File: src/rtl/sm_fixed_pkg.sv
// Shared types and constants for the sign-magnitude Q15.8 arithmetic unit.
package sm_fixed_pkg;

  localparam int SM_W      = 24;
  localparam int SM_FRAC_W = 8;

  typedef struct packed {
    logic              sign;
    logic [SM_W-2:0]   mag;
  } sm_word_t;

  typedef enum logic {
    SM_ADD = 1'b0,
    SM_MUL = 1'b1
  } sm_op_e;

  localparam logic [SM_W-1:0] SM_ONE     = SM_W'(1) << SM_FRAC_W;
  localparam logic [SM_W-2:0] SM_MAX_MAG = {(SM_W-1){1'b1}};

endpackage

File: src/rtl/sm_fixed_arith_if.sv
// Operand/result bundle of the sign-magnitude arithmetic unit.
interface sm_fixed_arith_if
  import sm_fixed_pkg::*;
#(
  parameter int W = SM_W
) ();

  logic          in_valid;
  sm_op_e        op;
  logic [W-1:0]  a;
  logic [W-1:0]  b;
  logic          out_valid;
  logic [W-1:0]  result;
  logic          overflow;

  modport master (
    output in_valid, op, a, b,
    input  out_valid, result, overflow
  );

  modport slave (
    input  in_valid, op, a, b,
    output out_valid, result, overflow
  );

endinterface

File: src/rtl/sm_fixed_core.sv
// Combinational sign-magnitude add/multiply with zero normalization.
// Build option SM_ARITH_SAT_EN: saturate the magnitude on overflow instead of wrapping.
module sm_fixed_core
  import sm_fixed_pkg::*;
#(
  parameter int W      = SM_W,
  parameter int FRAC_W = SM_FRAC_W
) (
  input  sm_op_e        op,
  input  logic [W-1:0]  a,
  input  logic [W-1:0]  b,
  output logic [W-1:0]  result,
  output logic          overflow
);

  localparam int MW = W - 1;
  localparam int PW = 2 * MW;

  logic [MW-1:0] ma, mb;
  logic          sa, sb;
  logic [MW:0]   sum;
  logic [PW-1:0] prod;
  logic [PW-1:0] prod_sh;
  logic [MW-1:0] mag;
  logic          sign;
  logic          ovf;

  assign ma = a[MW-1:0];
  assign mb = b[MW-1:0];
  // Negative zero behaves as positive zero in sign comparisons.
  assign sa = a[W-1] & (|ma);
  assign sb = b[W-1] & (|mb);

  assign sum     = {1'b0, ma} + {1'b0, mb};
  assign prod    = {{MW{1'b0}}, ma} * {{MW{1'b0}}, mb};
  assign prod_sh = prod >> FRAC_W;

  always_comb begin
    sign = 1'b0;
    mag  = '0;
    ovf  = 1'b0;
    if (op == SM_ADD) begin
      if (sa == sb) begin
        mag  = sum[MW-1:0];
        ovf  = sum[MW];
        sign = sa;
      end else if (ma >= mb) begin
        mag  = ma - mb;
        sign = sa;
      end else begin
        mag  = mb - ma;
        sign = sb;
      end
    end else begin
      mag  = prod_sh[MW-1:0];
      ovf  = |prod_sh[PW-1:MW];
      sign = sa ^ sb;
    end
`ifdef SM_ARITH_SAT_EN
    if (ovf) begin
      mag = '1;
    end
`endif
    if (mag == '0) begin
      sign = 1'b0;
    end
  end

  assign result   = {sign, mag};
  assign overflow = ovf;

endmodule

File: src/rtl/sm_fixed_arith.sv
// Registered sign-magnitude Q15.8 add/multiply unit, one result per cycle, latency 1.
// Build option SM_ARITH_SAT_EN selects saturation on overflow (see sm_fixed_core).
module sm_fixed_arith
  import sm_fixed_pkg::*;
#(
  parameter int W      = SM_W,
  parameter int FRAC_W = SM_FRAC_W
) (
  input  logic             clk,
  input  logic             rst_n,
  sm_fixed_arith_if.slave  bus
);

  logic [W-1:0] core_result;
  logic         core_overflow;

  sm_fixed_core #(
    .W      (W),
    .FRAC_W (FRAC_W)
  ) u_core (
    .op       (bus.op),
    .a        (bus.a),
    .b        (bus.b),
    .result   (core_result),
    .overflow (core_overflow)
  );

  // result/overflow keep the last accepted value while in_valid is low.
  always_ff @(posedge clk or negedge rst_n) begin
    if (!rst_n) begin
      bus.out_valid <= 1'b0;
      bus.result    <= '0;
      bus.overflow  <= 1'b0;
    end else begin
      bus.out_valid <= bus.in_valid;
      if (bus.in_valid) begin
        bus.result   <= core_result;
        bus.overflow <= core_overflow;
      end
    end
  end

endmodule

File: src/flat_wrapper.sv
// flat-port wrapper written by rule: the top's interface ports become plain ports
module sm_fixed_arith_flat import sm_fixed_pkg::*;
#(
  parameter int W      = SM_W,
  parameter int FRAC_W = SM_FRAC_W
)
  (clk, rst_n, bus_in_valid, bus_op, bus_a, bus_b, bus_out_valid, bus_result, bus_overflow);
  sm_fixed_arith_if #(.W(W)) bus_i ();
  input  logic clk;
  input  logic rst_n;
  input wire logic [$bits(bus_i.in_valid)-1:0] bus_in_valid;
  input wire logic [$bits(bus_i.op)-1:0] bus_op;
  input wire logic [$bits(bus_i.a)-1:0] bus_a;
  input wire logic [$bits(bus_i.b)-1:0] bus_b;
  output wire logic [$bits(bus_i.out_valid)-1:0] bus_out_valid;
  output wire logic [$bits(bus_i.result)-1:0] bus_result;
  output wire logic [$bits(bus_i.overflow)-1:0] bus_overflow;
  assign bus_i.in_valid = bus_in_valid;
  assign bus_i.op = bus_op;
  assign bus_i.a = bus_a;
  assign bus_i.b = bus_b;
  assign bus_out_valid = bus_i.out_valid;
  assign bus_result = bus_i.result;
  assign bus_overflow = bus_i.overflow;
  sm_fixed_arith #(.W(W), .FRAC_W(FRAC_W)) u_core (.clk(clk), .rst_n(rst_n), .bus(bus_i));
endmodule
File: config.mk
export PLATFORM = asap7
export DESIGN_NAME = sm_fixed_arith_flat
export DESIGN_NICKNAME = d
export VERILOG_FILES = /design/src/rtl/sm_fixed_pkg.sv /design/src/rtl/sm_fixed_arith_if.sv /design/src/rtl/sm_fixed_core.sv /design/src/rtl/sm_fixed_arith.sv /design/src/flat_wrapper.sv
export SDC_FILE = /design/constraint.sdc
export NUM_CORES = 1
export LEC_CHECK = 0
export BUFFER_PORTS_ARGS = -buffer_cell BUFx2_ASAP7_75t_R
export CORE_MARGIN = 1.2
export CORE_UTILIZATION = 50
export CORNER = BC
export DETAILED_ROUTE_END_ITERATION = 8
export GPL_ROUTABILITY_DRIVEN = 0
export HOLD_SLACK_MARGIN = 6.0
export PLACE_DENSITY = 0.7
export SYNTH_ARGS = -nofsm -noshare
export SYNTH_HDL_FRONTEND = slang
export SYNTH_SLANG_ARGS = --single-unit
File: constraint.sdc
# times in ps, capacitances in fF
create_clock -name clk -period 2160 [get_ports clk]
set_clock_uncertainty 15 [all_clocks]
set_input_delay 432 -clock clk [delete_from_list [all_inputs] [get_ports clk]]
set_output_delay 432 -clock clk [all_outputs]
set_load 10 [all_outputs]
File: asap7_excerpts/config.mk
# From asap7/config.mk (excerpt)
# The design's config.mk overrides what is set with ?=.
export DONT_USE_CELLS          = *x1p*_ASAP7* *xp*_ASAP7*
export DONT_USE_CELLS          += SDF* ICG*
export IO_PLACER_H             ?= M4
export IO_PLACER_V             ?= M5
export MIN_ROUTING_LAYER       ?= M2
export MIN_CLK_ROUTING_LAYER   ?= M4
export MAX_ROUTING_LAYER       ?= M7
File: asap7_excerpts/tech.lef
# From asap7/lef/asap7_tech_1x_201209.lef (excerpt)
LAYER M2
  TYPE ROUTING ;
  DIRECTION HORIZONTAL ;
  WIDTH 0.018 ;
  PITCH 0.045 0.036 ;
END M2
LAYER M3
  TYPE ROUTING ;
  DIRECTION VERTICAL ;
  PITCH 0.036 ;
  WIDTH 0.018 ;
END M3
LAYER M4
  TYPE ROUTING ;
  DIRECTION HORIZONTAL ;
  PITCH 0.048 ;
  WIDTH 0.024 ;
END M4
LAYER M5
  TYPE ROUTING ;
  DIRECTION VERTICAL ;
  PITCH 0.048 ;
  WIDTH 0.024 ;
END M5
LAYER M6
  TYPE ROUTING ;
  DIRECTION HORIZONTAL ;
  PITCH 0.064 ;
  WIDTH 0.032 ;
END M6
LAYER M7
  TYPE ROUTING ;
  DIRECTION VERTICAL ;
  PITCH 0.064 ;
  WIDTH 0.032 ;
  TYPE ROUTING ;
  DIRECTION VERTICAL ;
END M7
# From asap7/lef/asap7sc7p5t_28_R_1x_220121a.lef (excerpt)
SITE asap7sc7p5t
  CLASS CORE ;
  SIZE 0.054 BY 0.270 ;
END asap7sc7p5t
File: asap7_excerpts/setRC.tcl
# From asap7/setRC.tcl (excerpt)
# kohm/um and fF/um, for estimates until the routed wires are extracted.
set_layer_rc -layer M2 -resistance 4.62311E-02 -capacitance 1.84542E-01
set_layer_rc -layer M3 -resistance 3.63251E-02 -capacitance 1.53955E-01
set_layer_rc -layer M4 -resistance 2.03083E-02 -capacitance 1.89434E-01
set_layer_rc -layer M5 -resistance 1.93005E-02 -capacitance 1.71593E-01
set_layer_rc -layer M6 -resistance 1.18619E-02 -capacitance 1.76146E-01
set_layer_rc -layer M7 -resistance 1.25311E-02 -capacitance 1.47030E-01
set_wire_rc -signal -resistance 3.23151E-02 -capacitance 1.73323E-01
set_wire_rc -clock -resistance 5.13971E-02 -capacitance 1.44549E-01
File: asap7_excerpts/cells.lib
/* Excerpt of the cell library that the flow read, with its values unchanged. Cells: for some kinds
   of gate, the type with the most total area after synthesis of the first run. Some cells of the
   worst setup path after layout of the first run are included. Delay tables are given for some arcs
   of that path, cut to the rows and columns near its slews and loads. Where several tables fit an
   arc's edges, the slowest sets its delay; tables that set no delay on this path are left out.
   Units and nominal conditions, the same in each file, are given once. Other cells, attributes and
   tables are omitted. */
/* asap7/lib/NLDM/asap7sc7p5t_AO_RVT_FF_nldm_211120.lib.gz */
library (asap7sc7p5t_AO_RVT_FF_nldm_211120) {
  delay_model : table_lookup;
  capacitive_load_unit (1,ff);
  leakage_power_unit : "1pW";
  time_unit : "1ps";
  voltage_unit : "1V";
  nom_temperature : 0;
  nom_voltage : 0.77;
  operating_conditions (PVT_0P77V_0C) {
    process : 1;
    temperature : 0;
    voltage : 0.77;
  }
  lu_table_template (delay_template_7x7_x1) {
    variable_1 : input_net_transition;
    variable_2 : total_output_net_capacitance;
  }
  cell (AO21x1_ASAP7_75t_R) {
    area : 0.08748;
    pin (Y) {
      direction : output;
      function : "(A1 * A2) + (B)";
      timing () {
        related_pin : "A2";
        timing_sense : positive_unate;
        timing_type : combinational;
        cell_fall (delay_template_7x7_x1) {
          index_1 ("10, 20, 40");
          index_2 ("0.72, 1.44");
          values ( \
            "14.8948, 17.0571", \
            "17.4909, 19.6835", \
            "21.1703, 23.4258" \
          );
        }
      }
    }
    pin (A1) {
      direction : input;
      capacitance : 0.620008;
    }
    pin (A2) {
      direction : input;
      capacitance : 0.634173;
    }
    pin (B) {
      direction : input;
      capacitance : 0.634463;
    }
  }
}
/* asap7/lib/NLDM/asap7sc7p5t_INVBUF_RVT_FF_nldm_220122.lib.gz */
library (asap7sc7p5t_INVBUF_RVT_FF_nldm_211120) {
  lu_table_template (delay_template_7x7_x1) {
    variable_1 : input_net_transition;
    variable_2 : total_output_net_capacitance;
  }
  cell (BUFx2_ASAP7_75t_R) {
    area : 0.0729;
    pin (Y) {
      direction : output;
      function : "A";
      timing () {
        related_pin : "A";
        timing_sense : positive_unate;
        timing_type : combinational;
        cell_rise (delay_template_7x7_x1) {
          index_1 ("5, 10, 20");
          index_2 ("11.52, 23.04, 46.08");
          values ( \
            "27.0069, 42.2618, 72.6543", \
            "28.5441, 43.7948, 74.1835", \
            "31.2509, 46.5124, 76.8973" \
          );
        }
      }
    }
    pin (A) {
      direction : input;
      capacitance : 0.577042;
    }
  }
  cell (INVx1_ASAP7_75t_R) {
    area : 0.04374;
    leakage_power () {
      value : 32.6162;
    }
    pin (Y) {
      direction : output;
      function : "!A";
      timing () {
        related_pin : "A";
        timing_sense : negative_unate;
        timing_type : combinational;
        cell_fall (delay_template_7x7_x1) {
          index_1 ("5, 10, 20, 40");
          index_2 ("1.44, 2.88");
          values ( \
            "6.37879, 9.72935", \
            "7.93671, 11.3697", \
            "10.1602, 14.3589", \
            "13.0167, 18.6943" \
          );
        }
      }
    }
    pin (A) {
      direction : input;
      capacitance : 0.683716;
    }
  }
}
/* asap7/lib/NLDM/asap7sc7p5t_OA_RVT_FF_nldm_211120.lib.gz */
library (asap7sc7p5t_OA_RVT_FF_nldm_211120) {
  lu_table_template (delay_template_7x7_x1) {
    variable_1 : input_net_transition;
    variable_2 : total_output_net_capacitance;
  }
  cell (OA222x2_ASAP7_75t_R) {
    area : 0.17496;
    pin (Y) {
      direction : output;
      function : "(A1 * B1 * C1) + (A1 * B1 * C2) + (A1 * B2 * C1) + (A1 * B2 * C2) + (A2 * B1 * C1) + (A2 * B1 * C2) + (A2 * B2 * C1) + (A2 * B2 * C2)";
      timing () {
        related_pin : "C2";
        timing_sense : positive_unate;
        timing_type : combinational;
        when : "(A1 * A2 * B1 * B2 * !C1)";
        cell_fall (delay_template_7x7_x1) {
          index_1 ("10, 20, 40");
          index_2 ("1.44, 2.88");
          values ( \
            "24.1468, 26.8424", \
            "26.5733, 29.2877", \
            "30.8853, 33.638" \
          );
        }
      }
    }
    pin (A1) {
      direction : input;
      capacitance : 0.652848;
    }
    pin (A2) {
      direction : input;
      capacitance : 0.609361;
    }
    pin (B1) {
      direction : input;
      capacitance : 0.608128;
    }
    pin (B2) {
      direction : input;
      capacitance : 0.56258;
    }
    pin (C1) {
      direction : input;
      capacitance : 0.611638;
    }
    pin (C2) {
      direction : input;
      capacitance : 0.578249;
    }
  }
}
/* asap7/lib/NLDM/asap7sc7p5t_SIMPLE_RVT_FF_nldm_211120.lib.gz */
library (asap7sc7p5t_SIMPLE_RVT_FF_nldm_250407) {
  lu_table_template (delay_template_7x7) {
    variable_1 : input_net_transition;
    variable_2 : total_output_net_capacitance;
  }
  cell (AND2x2_ASAP7_75t_R) {
    area : 0.08748;
    cell_leakage_power : 91.3895;
    leakage_power () {
      value : 91.3895;
    }
    pin (Y) {
      direction : output;
      function : "(A * B)";
      timing () {
        related_pin : "B";
        timing_sense : positive_unate;
        timing_type : combinational;
        cell_rise (delay_template_7x7) {
          index_1 ("40, 80, 160");
          index_2 ("1.44, 2.88");
          values ( \
            "22.2, 24.7497", \
            "26.787, 29.3834", \
            "32.2677, 35.0826" \
          );
        }
      }
    }
    pin (A) {
      direction : input;
      capacitance : 0.565527;
    }
    pin (B) {
      direction : input;
      capacitance : 0.577011;
    }
  }
  cell (FAx1_ASAP7_75t_R) {
    area : 0.20412;
    cell_leakage_power : 145.43;
    leakage_power () {
      value : 145.43;
    }
    pin (CON) {
      direction : output;
      function : "(!A * !B) + (!A * !CI) + (!B * !CI)";
    }
    pin (SN) {
      direction : output;
      function : "(A * B * !CI) + (A * !B * CI) + (!A * B * CI) + (!A * !B * !CI)";
      timing () {
        related_pin : "A";
        timing_sense : non_unate;
        timing_type : combinational;
        cell_fall (delay_template_7x7) {
          index_1 ("5, 10, 20, 40");
          index_2 ("0.72, 1.44, 2.88, 5.76");
          values ( \
            "26.9074, 35.9573, 53.8866, 89.5446", \
            "28.2328, 37.3191, 55.275, 90.941", \
            "30.541, 39.719, 57.7367, 93.4378", \
            "34.4299, 43.9708, 62.355, 98.2969" \
          );
        }
      }
    }
    pin (A) {
      direction : input;
      capacitance : 2.04328;
    }
    pin (B) {
      direction : input;
      capacitance : 2.24198;
    }
    pin (CI) {
      direction : input;
      capacitance : 1.65129;
    }
  }
  cell (OR5x1_ASAP7_75t_R) {
    area : 0.11664;
    pin (Y) {
      direction : output;
      function : "(A) + (B) + (C) + (D) + (E)";
      timing () {
        related_pin : "C";
        timing_sense : positive_unate;
        timing_type : combinational;
        cell_fall (delay_template_7x7) {
          index_1 ("5, 10");
          index_2 ("0.72, 1.44, 2.88");
          values ( \
            "29.7342, 32.9143, 38.0693", \
            "30.6795, 33.8577, 39.0094" \
          );
        }
      }
    }
    pin (A) {
      direction : input;
      capacitance : 0.56734;
    }
    pin (B) {
      direction : input;
      capacitance : 0.522478;
    }
    pin (C) {
      direction : input;
      capacitance : 0.520474;
    }
    pin (D) {
      direction : input;
      capacitance : 0.52088;
    }
    pin (E) {
      direction : input;
      capacitance : 0.561649;
    }
  }
  cell (XNOR2x2_ASAP7_75t_R) {
    area : 0.16038;
    cell_leakage_power : 154.365;
    leakage_power () {
      value : 154.365;
    }
    pin (Y) {
      direction : output;
      function : "(A * B) + (!A * !B)";
    }
    pin (A) {
      direction : input;
      capacitance : 1.08224;
    }
    pin (B) {
      direction : input;
      capacitance : 1.01434;
    }
  }
}
Use of the excerpt's cells after synthesis of the first run

Instances and area:

| cell type        | count | area of all instances (µm²) |
|---|---|---|
| FAx1             | 421   | 85.935 |
| AND2x2           | 578   | 50.563 |
| INVx1            | 799   | 34.948 |
| XNOR2x2          | 134   | 21.491 |
| BUFx2            | 157   | 11.445 |
| AO21x1           | 97    | 8.486 |
| OR5x1            | 17    | 1.983 |
| OA222x2          | 3     | 0.525 |
| other types (41) | 1003  | 120.956 |
| total            | 3209  | 336.331 |

Slew, load and delay along the final worst setup path of the first run

With extracted wires. A load is pins plus wire; the timer also models wire resistance, so a delay can differ from the table's value at that load.

Kind: input -> register
Input arrival: 432.0 ps

Arcs:

| cell type      | timing arc | transitions  | input wire delay (ps) | input slew (ps) | fanout | load capacitance (fF) | arc delay (ps) |
|---|---|---|---|---|---|---|---|
| BUFx2          | A to Y     | rise to rise | 0.0                   | 0.2             | 33     | 35.52                 | 46.3 |
| AND2x2         | B to Y     | rise to rise | 23.7                  | 138.6           | 1      | 2.27                  | 32.3 |
| FAx1           | B to SN    | rise to fall | 0.1                   | 13.8            | 1      | 0.72                  | 28.5 |
| INVx1          | A to Y     | fall to rise | 0.1                   | 19.8            | 1      | 2.07                  | 13.4 |
| FAx1           | A to SN    | rise to fall | 0.1                   | 17.3            | 1      | 1.64                  | 41.3 |
| INVx1          | A to Y     | fall to rise | 0.3                   | 36.6            | 1      | 2.09                  | 17.3 |
| FAx1           | A to SN    | rise to fall | 0.1                   | 21.7            | 1      | 0.90                  | 33.0 |
| INVx1          | A to Y     | fall to rise | 0.1                   | 23.0            | 1      | 2.18                  | 14.5 |
| FAx1           | A to SN    | rise to fall | 0.2                   | 18.8            | 1      | 0.72                  | 30.2 |
| INVx1          | A to Y     | fall to rise | 0.1                   | 20.5            | 1      | 2.09                  | 13.6 |
| FAx1           | A to SN    | rise to rise | 0.1                   | 17.6            | 1      | 0.74                  | 28.2 |
| INVx1          | A to Y     | rise to fall | 0.1                   | 26.0            | 1      | 2.05                  | 13.0 |
| [5 not listed] | --         | --           | --                    | --              | --     | --                    | -- |
| MAJx2          | C to Y     | rise to rise | 0.1                   | 8.9             | 2      | 1.66                  | 18.3 |
| INVx1          | A to Y     | rise to fall | 0.2                   | 10.9            | 2      | 2.06                  | 9.5 |
| AO21x1         | A2 to Y    | fall to fall | 0.2                   | 13.0            | 1      | 0.68                  | 15.6 |
| AO32x1         | A1 to Y    | fall to fall | 0.1                   | 7.1             | 1      | 0.98                  | 20.4 |
| OR4x1          | A to Y     | fall to fall | 0.1                   | 9.9             | 1      | 0.86                  | 23.3 |
| OR4x1          | B to Y     | fall to fall | 0.1                   | 10.5            | 1      | 0.64                  | 24.5 |
| OR5x1          | C to Y     | fall to fall | 0.1                   | 9.3             | 1      | 0.60                  | 30.0 |
| AO221x1        | C to Y     | fall to fall | 0.0                   | 10.4            | 1      | 0.68                  | 22.0 |
| OR5x1          | C to Y     | fall to fall | 0.1                   | 8.4             | 1      | 0.94                  | 31.3 |
| OR4x1          | A to Y     | fall to fall | 0.1                   | 12.4            | 1      | 0.64                  | 23.1 |
| OR5x1          | B to Y     | fall to fall | 0.1                   | 9.3             | 1      | 1.41                  | 31.4 |
| OA222x2        | C2 to Y    | fall to fall | 0.2                   | 15.2            | 1      | 0.68                  | 24.0 |

Data arrival time: 1185.3 ps
Required time: 2175.9 ps
Path slack: 990.6 ps

==> results of run 1 <==
## flip-flops by register name, summed over array words and instances, names as in the netlist
register and flops:
u_core.bus.result 24, u_core.bus.overflow 1, u_core.bus.out_valid 1
## synthesized netlist by cell type (23+ instances only)
master,number
OR2x2_ASAP7_75t_R,77
OA21x2_ASAP7_75t_R,84
XNOR2x2_ASAP7_75t_R,134
MAJx2_ASAP7_75t_R,93
AND3x1_ASAP7_75t_R,61
AO221x1_ASAP7_75t_R,25
INVx1_ASAP7_75t_R,799
DFFASRHQNx1_ASAP7_75t_R,26
OA211x2_ASAP7_75t_R,65
OR3x1_ASAP7_75t_R,50
OR4x1_ASAP7_75t_R,23
AND2x2_ASAP7_75t_R,578
AOI21x1_ASAP7_75t_R,28
NAND2x1_ASAP7_75t_R,113
AO21x1_ASAP7_75t_R,97
NOR2x1_ASAP7_75t_R,95
BUFx2_ASAP7_75t_R,157
FAx1_ASAP7_75t_R,421
OAI21x1_ASAP7_75t_R,29
XOR2x2_ASAP7_75t_R,96
## final cells by class
| type | instances | area, um^2 | share of cell area, % |
|---|---|---|---|
| multi-input combinational | 2210 | 278.4 | 82.39 |
| inverter | 801 | 35.09 | 10.39 |
| sequential | 26 | 9.856 | 2.917 |
| tap | 238 | 6.940 | 2.054 |
| timing repair buffer | 80 | 5.876 | 1.739 |
| tie | 26 | 1.137 | 0.3366 |
| clock buffer | 3 | 0.5249 | 0.1553 |
| clock inverter | 1 | 0.07290 | 0.02158 |
## kinds of logic (layout without fill, tap and decap cells)
group                      count (synthesis)  count (layout)  synth area share [%]
AOI/OAI and AO/OA                        406             406                 14.17
xor gates and xnor gates                 234             234                 11.18
adders and majority gates                514             514                 29.18
buffers and inverters                    972             885                 14.29
DFF                                       26              26                 2.930
other                                      1              26               0.01301
and+or+nand+nor                         1056            1056                 28.25
## worst max-delay path, stage by stage
cell and delay, ps:
BUFx2_ASAP7_75t_R 46, AND2x2_ASAP7_75t_R 32, FAx1_ASAP7_75t_R 28, INVx1_ASAP7_75t_R 13
FAx1_ASAP7_75t_R 41, INVx1_ASAP7_75t_R 17, FAx1_ASAP7_75t_R 33, INVx1_ASAP7_75t_R 15
FAx1_ASAP7_75t_R 30, INVx1_ASAP7_75t_R 14, FAx1_ASAP7_75t_R 28, INVx1_ASAP7_75t_R 13
FAx1_ASAP7_75t_R 42, INVx1_ASAP7_75t_R 14, FAx1_ASAP7_75t_R 61, OR2x2_ASAP7_75t_R 25
MAJx2_ASAP7_75t_R 18, INVx1_ASAP7_75t_R 10, AO21x1_ASAP7_75t_R 16, AO32x1_ASAP7_75t_R 20
OR4x1_ASAP7_75t_R 23, OR4x1_ASAP7_75t_R 24, OR5x1_ASAP7_75t_R 30, AO221x1_ASAP7_75t_R 22
OR5x1_ASAP7_75t_R 31, OR4x1_ASAP7_75t_R 23, OR5x1_ASAP7_75t_R 31, OA222x2_ASAP7_75t_R 24
## cells in the final DEF, fill, tap and decap left out, types with 5 or more instances in the layout
| cell | instances |
|---|---|
| AND2x2_ASAP7_75t_R | 578 |
| AND3x1_ASAP7_75t_R | 61 |
| AND4x1_ASAP7_75t_R | 17 |
| AND5x1_ASAP7_75t_R | 5 |
| AO21x1_ASAP7_75t_R | 97 |
| AO221x1_ASAP7_75t_R | 25 |
| AO22x1_ASAP7_75t_R | 13 |
| AO31x2_ASAP7_75t_R | 7 |
| AO32x1_ASAP7_75t_R | 14 |
| AOI211x1_ASAP7_75t_R | 14 |
| AOI21x1_ASAP7_75t_R | 28 |
| AOI221x1_ASAP7_75t_R | 5 |
| AOI22x1_ASAP7_75t_R | 5 |
| BUFx2_ASAP7_75t_R | 77 |
| DFFASRHQNx1_ASAP7_75t_R | 26 |
| FAx1_ASAP7_75t_R | 421 |
| INVx1_ASAP7_75t_R | 799 |
| MAJx2_ASAP7_75t_R | 93 |
| NAND2x1_ASAP7_75t_R | 113 |
| NAND3x1_ASAP7_75t_R | 8 |
| NOR2x1_ASAP7_75t_R | 95 |
| NOR3x1_ASAP7_75t_R | 8 |
| OA211x2_ASAP7_75t_R | 65 |
| OA21x2_ASAP7_75t_R | 84 |
| OAI21x1_ASAP7_75t_R | 29 |
| OR2x2_ASAP7_75t_R | 77 |
| OR3x1_ASAP7_75t_R | 50 |
| OR4x1_ASAP7_75t_R | 23 |
| OR5x1_ASAP7_75t_R | 17 |
| TIEHIx1_ASAP7_75t_R | 26 |
| XNOR2x2_ASAP7_75t_R | 134 |
| XOR2x2_ASAP7_75t_R | 96 |
## metrics by stage
step	area [um^2]	hold WS [ps]	utilization (%)	instances	setup slack [ps]
floorplan	337.4	31.91	-	3234	996.4
global placement	337.3	32.67	50.84	3381	963.0
detailed placement	337.3	33.01	50.84	3381	962.9
CTS	337.9	33.35	50.93	3385	1000
global route	337.9	34.30	50.93	3385	967.7
finish	337.9	33.19	50.93	3385	990.6
## layer usage
layer	share of wire (%)	wire length (um)	vias up	track usage (%)
M4	18	1446	153	4.323
M1	-	-	8658	-
M6	0.049	4	0	0
M7	0	0	-	0
M5	1.9	154	4	1.372
M2	34	2777	14440	30.86
M3	47	3826	2222	23.95
## path summary, 6_finish.rpt
kind	start	endpoint	slack, ps	cells past startpoint
setup / recovery	bus_b[20]	u_core.bus.overflow	991	28
hold / removal	u_core.bus.result[21]	u_core.bus.result[21]	33	2
setup reg to reg	u_core.bus.result[23]	u_core.bus.result[23]	1954	6
hold reg to reg	u_core.bus.result[21]	u_core.bus.result[21]	33	2
max in group asynchronous	rst_n	u_core.bus.overflow	1721	1
min in group asynchronous	rst_n	u_core.bus.result[12]	393	1
==> results.toml, run 1 <==
[run_status]
run_status = "complete, no violations"

[timing]
finalMaxSlewViolations = 0
max_freq_mhz = 855.1
summed_negative_setup_slack_over_all_endpoints_ps = 0
timing.final.hold_violations = 0
timing_worst_slew_pin_value_ps = 201.1
rsz0062_at_grt = "false"
timing.slew.headroom_pct = 37.15
period_minus_slack_ps = 1169
final.period_utilization_pct = 54.14
setup_violations = 0

[routing]
drt-initial-drc-count = 620
drt_drc_violations_left = 0
vias = 25470
wl_per_cell_um = 2.425
ant_nets = 0
wl_mm = 8.209
routed_via_density = 7.525
drt_pass1_iterations = 4

[clock_tree]
cts_repair_resize_count = 0
clock_tree_from_tritoncts = "built"
cts.sinks = 26
clk_latency_ps = 35
htreeDepth = 1
postCtsSetupRepairBufs = 0
cts-buffers-inserted = 3
cts-root-buf = "BUFx8_ASAP7_75t_R"
cts.clk_slew.worst_paths_ps = 14
postCtsHoldBufs = 0
cts.path.max_buffers = 2

[placed_design]
dp_hpwl_mm = 6.417
port_buffers = 77

[synth]
yosys_most_used_dff = "DFFASRHQNx1_ASAP7_75t_R"
asyncSetResetFlopFracSynth_pct = 100.0
yosys_register_bits = 26
yosysTopAreaCellShare_pct = 25.55
synthesis.area_per_instance_um2 = 0.1048
yosys_warnings = 1
synthesis.area_um2 = 336.3
yosysSeqAreaShare_pct = 2.930
synth_cells = 3209
netlist-cell-type-count = 49
synth.largest_area_cell = "FAx1_ASAP7_75t_R"
netlist_top_cells_area = "FAx1_ASAP7_75t_R 26%, AND2x2_ASAP7_75t_R 15%, INVx1_ASAP7_75t_R 10%, XNOR2x2_ASAP7_75t_R 6.4%, XOR2x2_ASAP7_75t_R 4.6%"

[run]
max_cap_violations = 0

[final_layout]
layout-drive-gt1-share_pct = 39.43
antennaDiodeCount = 0
final.fill_count = 3763
final_nets = 3621
synthToLayoutAreaGrowth_pct = 0.4597

[hold_path]
timing.hold.worst.class = "flip-flop to flip-flop"

[floorplanning]
i_o_pins = 78
fp.dieArea_um2 = 802.9
die_width_um = 28.34
floorplan.initialDensity_pct = 50.69
die-height_um = 28.34
placementRows = 95
core_area_um2 = 663.5

[critical_path]
cp.arrival_ps = 1185
critical_path_class = "primary input to flip-flop"
timing.critical_path.to_type = "flip-flop"
critical_path.startpoint_type = "primary input"
critical_path.max_fanout = 33
data_required_time_of_the_worst_path_ps = 2176

[global_route]
gr_usage_total_pct = 12.37
first_global_vias = 23420
overflow = 0
first_pass_grt_wire_length_mm = 12.74
pin_count_of_the_biggest_net_entering_global_routing = 42
Power of run 1 is left out: the tool's default activity adds up to more than one toggle a clock period on the data nets, which glitch-free logic cannot reach.
==> run 2, diff against run 1 <==
--- a/config.mk
+++ b/config.mk
@@ -12,7 +12,7 @@
 export DETAILED_ROUTE_END_ITERATION = 8
 export GPL_ROUTABILITY_DRIVEN = 0
 export HOLD_SLACK_MARGIN = 6.0
-export PLACE_DENSITY = 0.7
+export PLACE_DENSITY = 0.72
 export SYNTH_ARGS = -nofsm -noshare
 export SYNTH_HDL_FRONTEND = slang
 export SYNTH_SLANG_ARGS = --single-unit
==> constraint.sdc (replaced) <==
# times in ps, capacitances in fF
create_clock -name clk -period 1020 [get_ports clk]
set_clock_uncertainty 15 [all_clocks]
set_input_delay 204 -clock clk [delete_from_list [all_inputs] [get_ports clk]]
set_output_delay 204 -clock clk [all_outputs]
set_load 10 [all_outputs]
==> run 2 against run 1 <==
Net effect:
- global-route usage is 0.20 points lower
- first-iteration DRC count is 1.5% lower
- core utilization is 0.49 points higher
- final cell count is 1.1% higher
- die area stayed put
- highest routed layer unchanged
==> results.toml, run 2 (same netlist as run 1, synthesis figures left out) <==
[run_status]
run_status = "complete, no violations"

[floorplanning]
floorplan.initialDensity_pct = 50.69
core_area_um2 = 663.5
die_width_um = 28.34
i_o_pins = 78
placementRows = 95
fp.dieArea_um2 = 802.9
die-height_um = 28.34

[clock_tree]
cts.clk_slew.worst_paths_ps = 15
postCtsSetupRepairBufs = 0
cts_repair_resize_count = 0
htreeDepth = 1
cts-root-buf = "BUFx8_ASAP7_75t_R"
cts.path.max_buffers = 2
cts-buffers-inserted = 3
cts.sinks = 26
clock_tree_from_tritoncts = "built"
clk_latency_ps = 35
postCtsHoldBufs = 0

[global_route]
pin_count_of_the_biggest_net_entering_global_routing = 38
first_pass_grt_wire_length_mm = 12.66
gr_usage_total_pct = 12.17
first_global_vias = 23310
overflow = 0

[critical_path]
critical_path.max_fanout = 33
critical_path.n_buffers_inverters = 7
slowest_delay_ps = 96
ff2ff_setup_slack_ps = 808
critical_path_class = "primary input to flip-flop"
critical-path-top-delay-family = "adder cells"
timing.critical_path.to_type = "flip-flop"
worst-r2r-cell-count = 6
critical_path.startpoint_type = "primary input"
cp.arrival_ps = 964
timing.rr.end = "u_core.bus.result[23]"
worstReg2RegStart = "u_core.bus.result[23]"
data_required_time_of_the_worst_path_ps = 1038
crit_path_top_delay_cell = "FAx1_ASAP7_75t_R"
critical_path.most_common_cell = "FAx1_ASAP7_75t_R"

[timing]
setup_violations = 0
max_freq_mhz = 1057
finalMaxSlewViolations = 0
timing.final.hold_violations = 0
rsz0062_at_grt = "false"
timing.slew.headroom_pct = 37.10
final.period_utilization_pct = 92.75
timing_worst_slew_pin_value_ps = 201.3
summed_negative_setup_slack_over_all_endpoints_ps = 0
period_minus_slack_ps = 946.0

[final_layout]
largest_register_ff_count = 24
area_of_combinational_cells_with_multiple_inputs_um2 = 278.4
final.fill_count = 3691
layout-drive-gt1-share_pct = 40.12
layout_commonest_cell = "INVx1_ASAP7_75t_R"
max_flop_register = "u_core.bus.result"
utilization_pct = 51.42
synthToLayoutAreaGrowth_pct = 1.431
layout.area.seq_um2 = 9.856
antennaDiodeCount = 0
largest_registers = "u_core.bus.result (24), u_core.bus.out_valid (1), u_core.bus.overflow (1)"
mostFrequentLayoutCells = "799 x INVx1_ASAP7_75t_R, 578 x AND2x2_ASAP7_75t_R, 421 x FAx1_ASAP7_75t_R"
final_nets = 3657

[routing]
drt_drc_violations_left = 0
wl_mm = 8.052
vias = 25490
drt_pass1_iterations = 4
routed_via_density = 7.452
drt-initial-drc-count = 611
wl_per_cell_um = 2.354
ant_nets = 0

[hold_path]
worstHoldEndpoint = "u_core.bus.result[16]"
hold_path.startpoint = "u_core.bus.result[16]"
hold_path_depth = 2
timing.hold.worst.class = "flip-flop to flip-flop"

[run]
max_cap_violations = 0

[placed_design]
dp_hpwl_mm = 6.640
port_buffers = 77
## run 2: cell count changes in the layout (fill, tap and decap cells not counted)
cell,change
BUFx3_ASAP7_75t_R,+34
BUFx6f_ASAP7_75t_R,+2
## run 2: worst max path at each step
stage | startpoint | end | depth (start not counted)
after floorplan | bus_b[21] | u_core.bus.overflow | 29
after global placement | bus_b[11] | u_core.bus.result[23] | 26
final | bus_b[11] | u_core.bus.result[23] | 26
after detailed placement | bus_b[11] | u_core.bus.result[23] | 26
after global routing | bus_b[11] | u_core.bus.result[23] | 26
after CTS | bus_b[11] | u_core.bus.result[23] | 26
## run 2: routing by layer
metal | wire [um] | track usage [%]
M6 | 5 | 0.03832
M2 | 2761 | 31.33
M4 | 1431 | 3.950
M7 | 0 | 0
M3 | 3710 | 23.11
M5 | 144 | 1.173
## run 2: worst min-delay path, cell delays in order, from the launching register on
cell and delay (ps):
DFFASRHQNx1_ASAP7_75t_R 38, INVx1_ASAP7_75t_R 8, AO21x1_ASAP7_75t_R 15
## run 2: cell type report
cell class	count	area share, %
tie	26	0.3334
tap	238	2.034
multi-input combinational	2210	81.60
sequential	26	2.889
timing repair buffer	116	2.680
inverter	801	10.29
clock buffer	3	0.1539
clock inverter	1	0.02137
## run 2: metrics by stage
stage / cells / setup WS (ps) / cell area (um^2) / hold WS (ps)
after floorplan: 3234 / 84.43 / 337.4 / 31.91
after global placement: 3417 / 57.01 / 340.5 / 32.65
after detailed placement: 3417 / 45.86 / 340.5 / 33.18
after CTS: 3421 / 84.00 / 341.1 / 33.38
after global routing: 3421 / 53.88 / 341.1 / 34.46
final: 3421 / 73.96 / 341.1 / 33.16
Power of run 2 is left out for the same reason.
==> run 3, diff against run 2 <==
--- a/config.mk
+++ b/config.mk
@@ -12,7 +12,7 @@
 export DETAILED_ROUTE_END_ITERATION = 8
 export GPL_ROUTABILITY_DRIVEN = 0
 export HOLD_SLACK_MARGIN = 6.0
-export PLACE_DENSITY = 0.72
+export PLACE_DENSITY = 0.7
 export SYNTH_ARGS = -nofsm -noshare
 export SYNTH_HDL_FRONTEND = slang
 export SYNTH_SLANG_ARGS = --single-unit
==> constraint.sdc (replaced) <==
# times in ps, capacitances in fF
create_clock -name clk -period 1010 [get_ports clk]
set_clock_uncertainty 15 [all_clocks]
set_input_delay 202 -clock clk [delete_from_list [all_inputs] [get_ports clk]]
set_output_delay 202 -clock clk [all_outputs]
set_load 10 [all_outputs]
==> run 3 against run 2 <==
Net effect:
- worst hold slack worse by 0.081 ps
- sequential share of layout area barely moved
- global-route usage increased by 0.31 points
- register-to-register slack got worse by 7 ps
- critical path type unchanged
- critical endpoint unchanged
==> results.toml, run 3 (same netlist as run 1, synthesis figures left out) <==
[routing]
ant_nets = 0
m2_length_mm = 2.853
vias = 25590
wl_per_cell_um = 2.407
dr_wl_m3_mm = 3.878
drt_drc_violations_left = 0
routed_via_density = 7.468
detailroute.wirelength.m4_mm = 1.396
drt-initial-drc-count = 573
drt_pass1_iterations = 6
wl_mm = 8.248

[clock_tree]
postCtsSetupRepairBufs = 0
htreeDepth = 1
cts-buffers-inserted = 3
cts_repair_resize_count = 0
cts-root-buf = "BUFx8_ASAP7_75t_R"
cts.path.max_buffers = 2
cts.clk_slew.worst_paths_ps = 14
cts.sinks = 26
clock_tree_from_tritoncts = "built"
clk_latency_ps = 36
postCtsHoldBufs = 0

[critical_path]
slowest_delay_ps = 92
critical_path.n_buffers_inverters = 5
critical_path_class = "primary input to flip-flop"
path_cells = "BUFx2 > AND2x2 > FAx1 > INVx1 > FAx1 > XOR2x2 > FAx1 > INVx1 > FAx1 > INVx1 > FAx1 > INVx1 > FAx1 > XOR2x2 > AND2x2 > AND4x1 > AND2x2 > AOI211x1 > XOR2x2 > AOI221x1 > OR4x1 > OR5x1 > OR5x1 > OA21x2"
worst-r2r-cell-count = 6
crit_path_top_delay_cell = "FAx1_ASAP7_75t_R"
data_required_time_of_the_worst_path_ps = 1029
cp.arrival_ps = 950
critical_path.most_common_cell = "FAx1_ASAP7_75t_R"
critical-path-top-delay-family = "adder cells"
timing.critical_path.depth = 24
critical_path.startpoint_type = "primary input"
critical_path.max_fanout = 29
timing.critical_path.to_type = "flip-flop"

[final_layout]
final_nets = 3662
final_cell_area_um2 = 341.7
synthToLayoutAreaGrowth_pct = 1.595
largest_registers = "u_core.bus.result (24), u_core.bus.out_valid (1), u_core.bus.overflow (1)"
utilization_pct = 51.50
largest_register_ff_count = 24
layout_commonest_cell = "INVx1_ASAP7_75t_R"
mostFrequentLayoutCells = "799 x INVx1_ASAP7_75t_R, 578 x AND2x2_ASAP7_75t_R, 421 x FAx1_ASAP7_75t_R"
antennaDiodeCount = 0
layout-drive-gt1-share_pct = 40.21
max_flop_register = "u_core.bus.result"
final.fill_count = 3794

[timing]
summed_negative_setup_slack_over_all_endpoints_ps = 0
rsz0062_at_grt = "false"
final.period_utilization_pct = 92.19
timing.slew.headroom_pct = 34.73
timing_worst_slew_pin_value_ps = 208.9
timing.final.hold_violations = 0
finalMaxSlewViolations = 0
setup_violations = 0
max_freq_mhz = 1074
period_minus_slack_ps = 931.1

[floorplanning]
placementRows = 95
fp.dieArea_um2 = 802.9
floorplan.initialDensity_pct = 50.69
die_width_um = 28.34
die-height_um = 28.34
i_o_pins = 78
core_area_um2 = 663.5

[global_route]
pin_count_of_the_biggest_net_entering_global_routing = 38
first_global_vias = 23410
first_pass_grt_wire_length_mm = 12.89
gr_usage_total_pct = 12.48
overflow = 0

[run]
max_cap_violations = 0

[hold_path]
timing.hold.worst.class = "flip-flop to flip-flop"
hold_path_depth = 2

[placed_design]
dpl_cell_area_um2 = 341.1
dp_hpwl_mm = 6.766
port_buffers = 77

[run_status]
run_status = "complete, no violations"
## run 3: cell count changes in the layout (fill, tap and decap cells not counted), sizes merged
cell  previous run  this run
BUF            119       124
## run 3: cell type report
cell class / count / area [um^2] / share of cell area [%]
repair buffers: 121 / 9.696 / 2.838
multi-input cells: 2210 / 278.4 / 81.47
inverters: 801 / 35.09 / 10.27
clock buffers: 3 / 0.5249 / 0.1536
flip-flops and latches: 26 / 9.856 / 2.884
tie cells: 26 / 1.137 / 0.3328
clock inverters: 1 / 0.07290 / 0.02133
well taps: 238 / 6.940 / 2.031
## run 3: final timing paths
kind	from	end	slack, ps
max in group asynchronous	rst_n	u_core.bus.overflow	801
max reg2reg	u_core.bus.result[23]	u_core.bus.result[23]	801
min in group asynchronous	rst_n	u_core.bus.result[3]	164
min reg2reg	u_core.bus.result[1]	u_core.bus.result[1]	33
min	u_core.bus.result[1]	u_core.bus.result[1]	33
max	bus_b[16]	u_core.bus.result[23]	79
## run 3: metal layers
layer  global-route usage [%]  vias up  part of all wire, %
M7                          0        -                    0
M6                          0        0                0.036
M5                      1.029        8                  1.4
M4                      3.907      107                   17
M3                      24.22     2184                   47
M2                      31.82    14550                   35
M1                          -     8738                    -
## run 3: worst min-delay path: stages (launching register included)
cell	delay, ps
DFFASRHQNx1_ASAP7_75t_R	38
INVx1_ASAP7_75t_R	7
AO21x1_ASAP7_75t_R	15
## run 3: metrics by stage
stage	hold WS (ps)	std cells	setup WS (ps)
after floorplan	31.91	3234	76.43
after CTS	33.53	3426	82.84
final	33.08	3426	78.93
after global placement	32.70	3422	49.66
after global routing	34.78	3426	53.82
after detailed placement	33.25	3422	44.02
Power of run 3 is left out for the same reason.
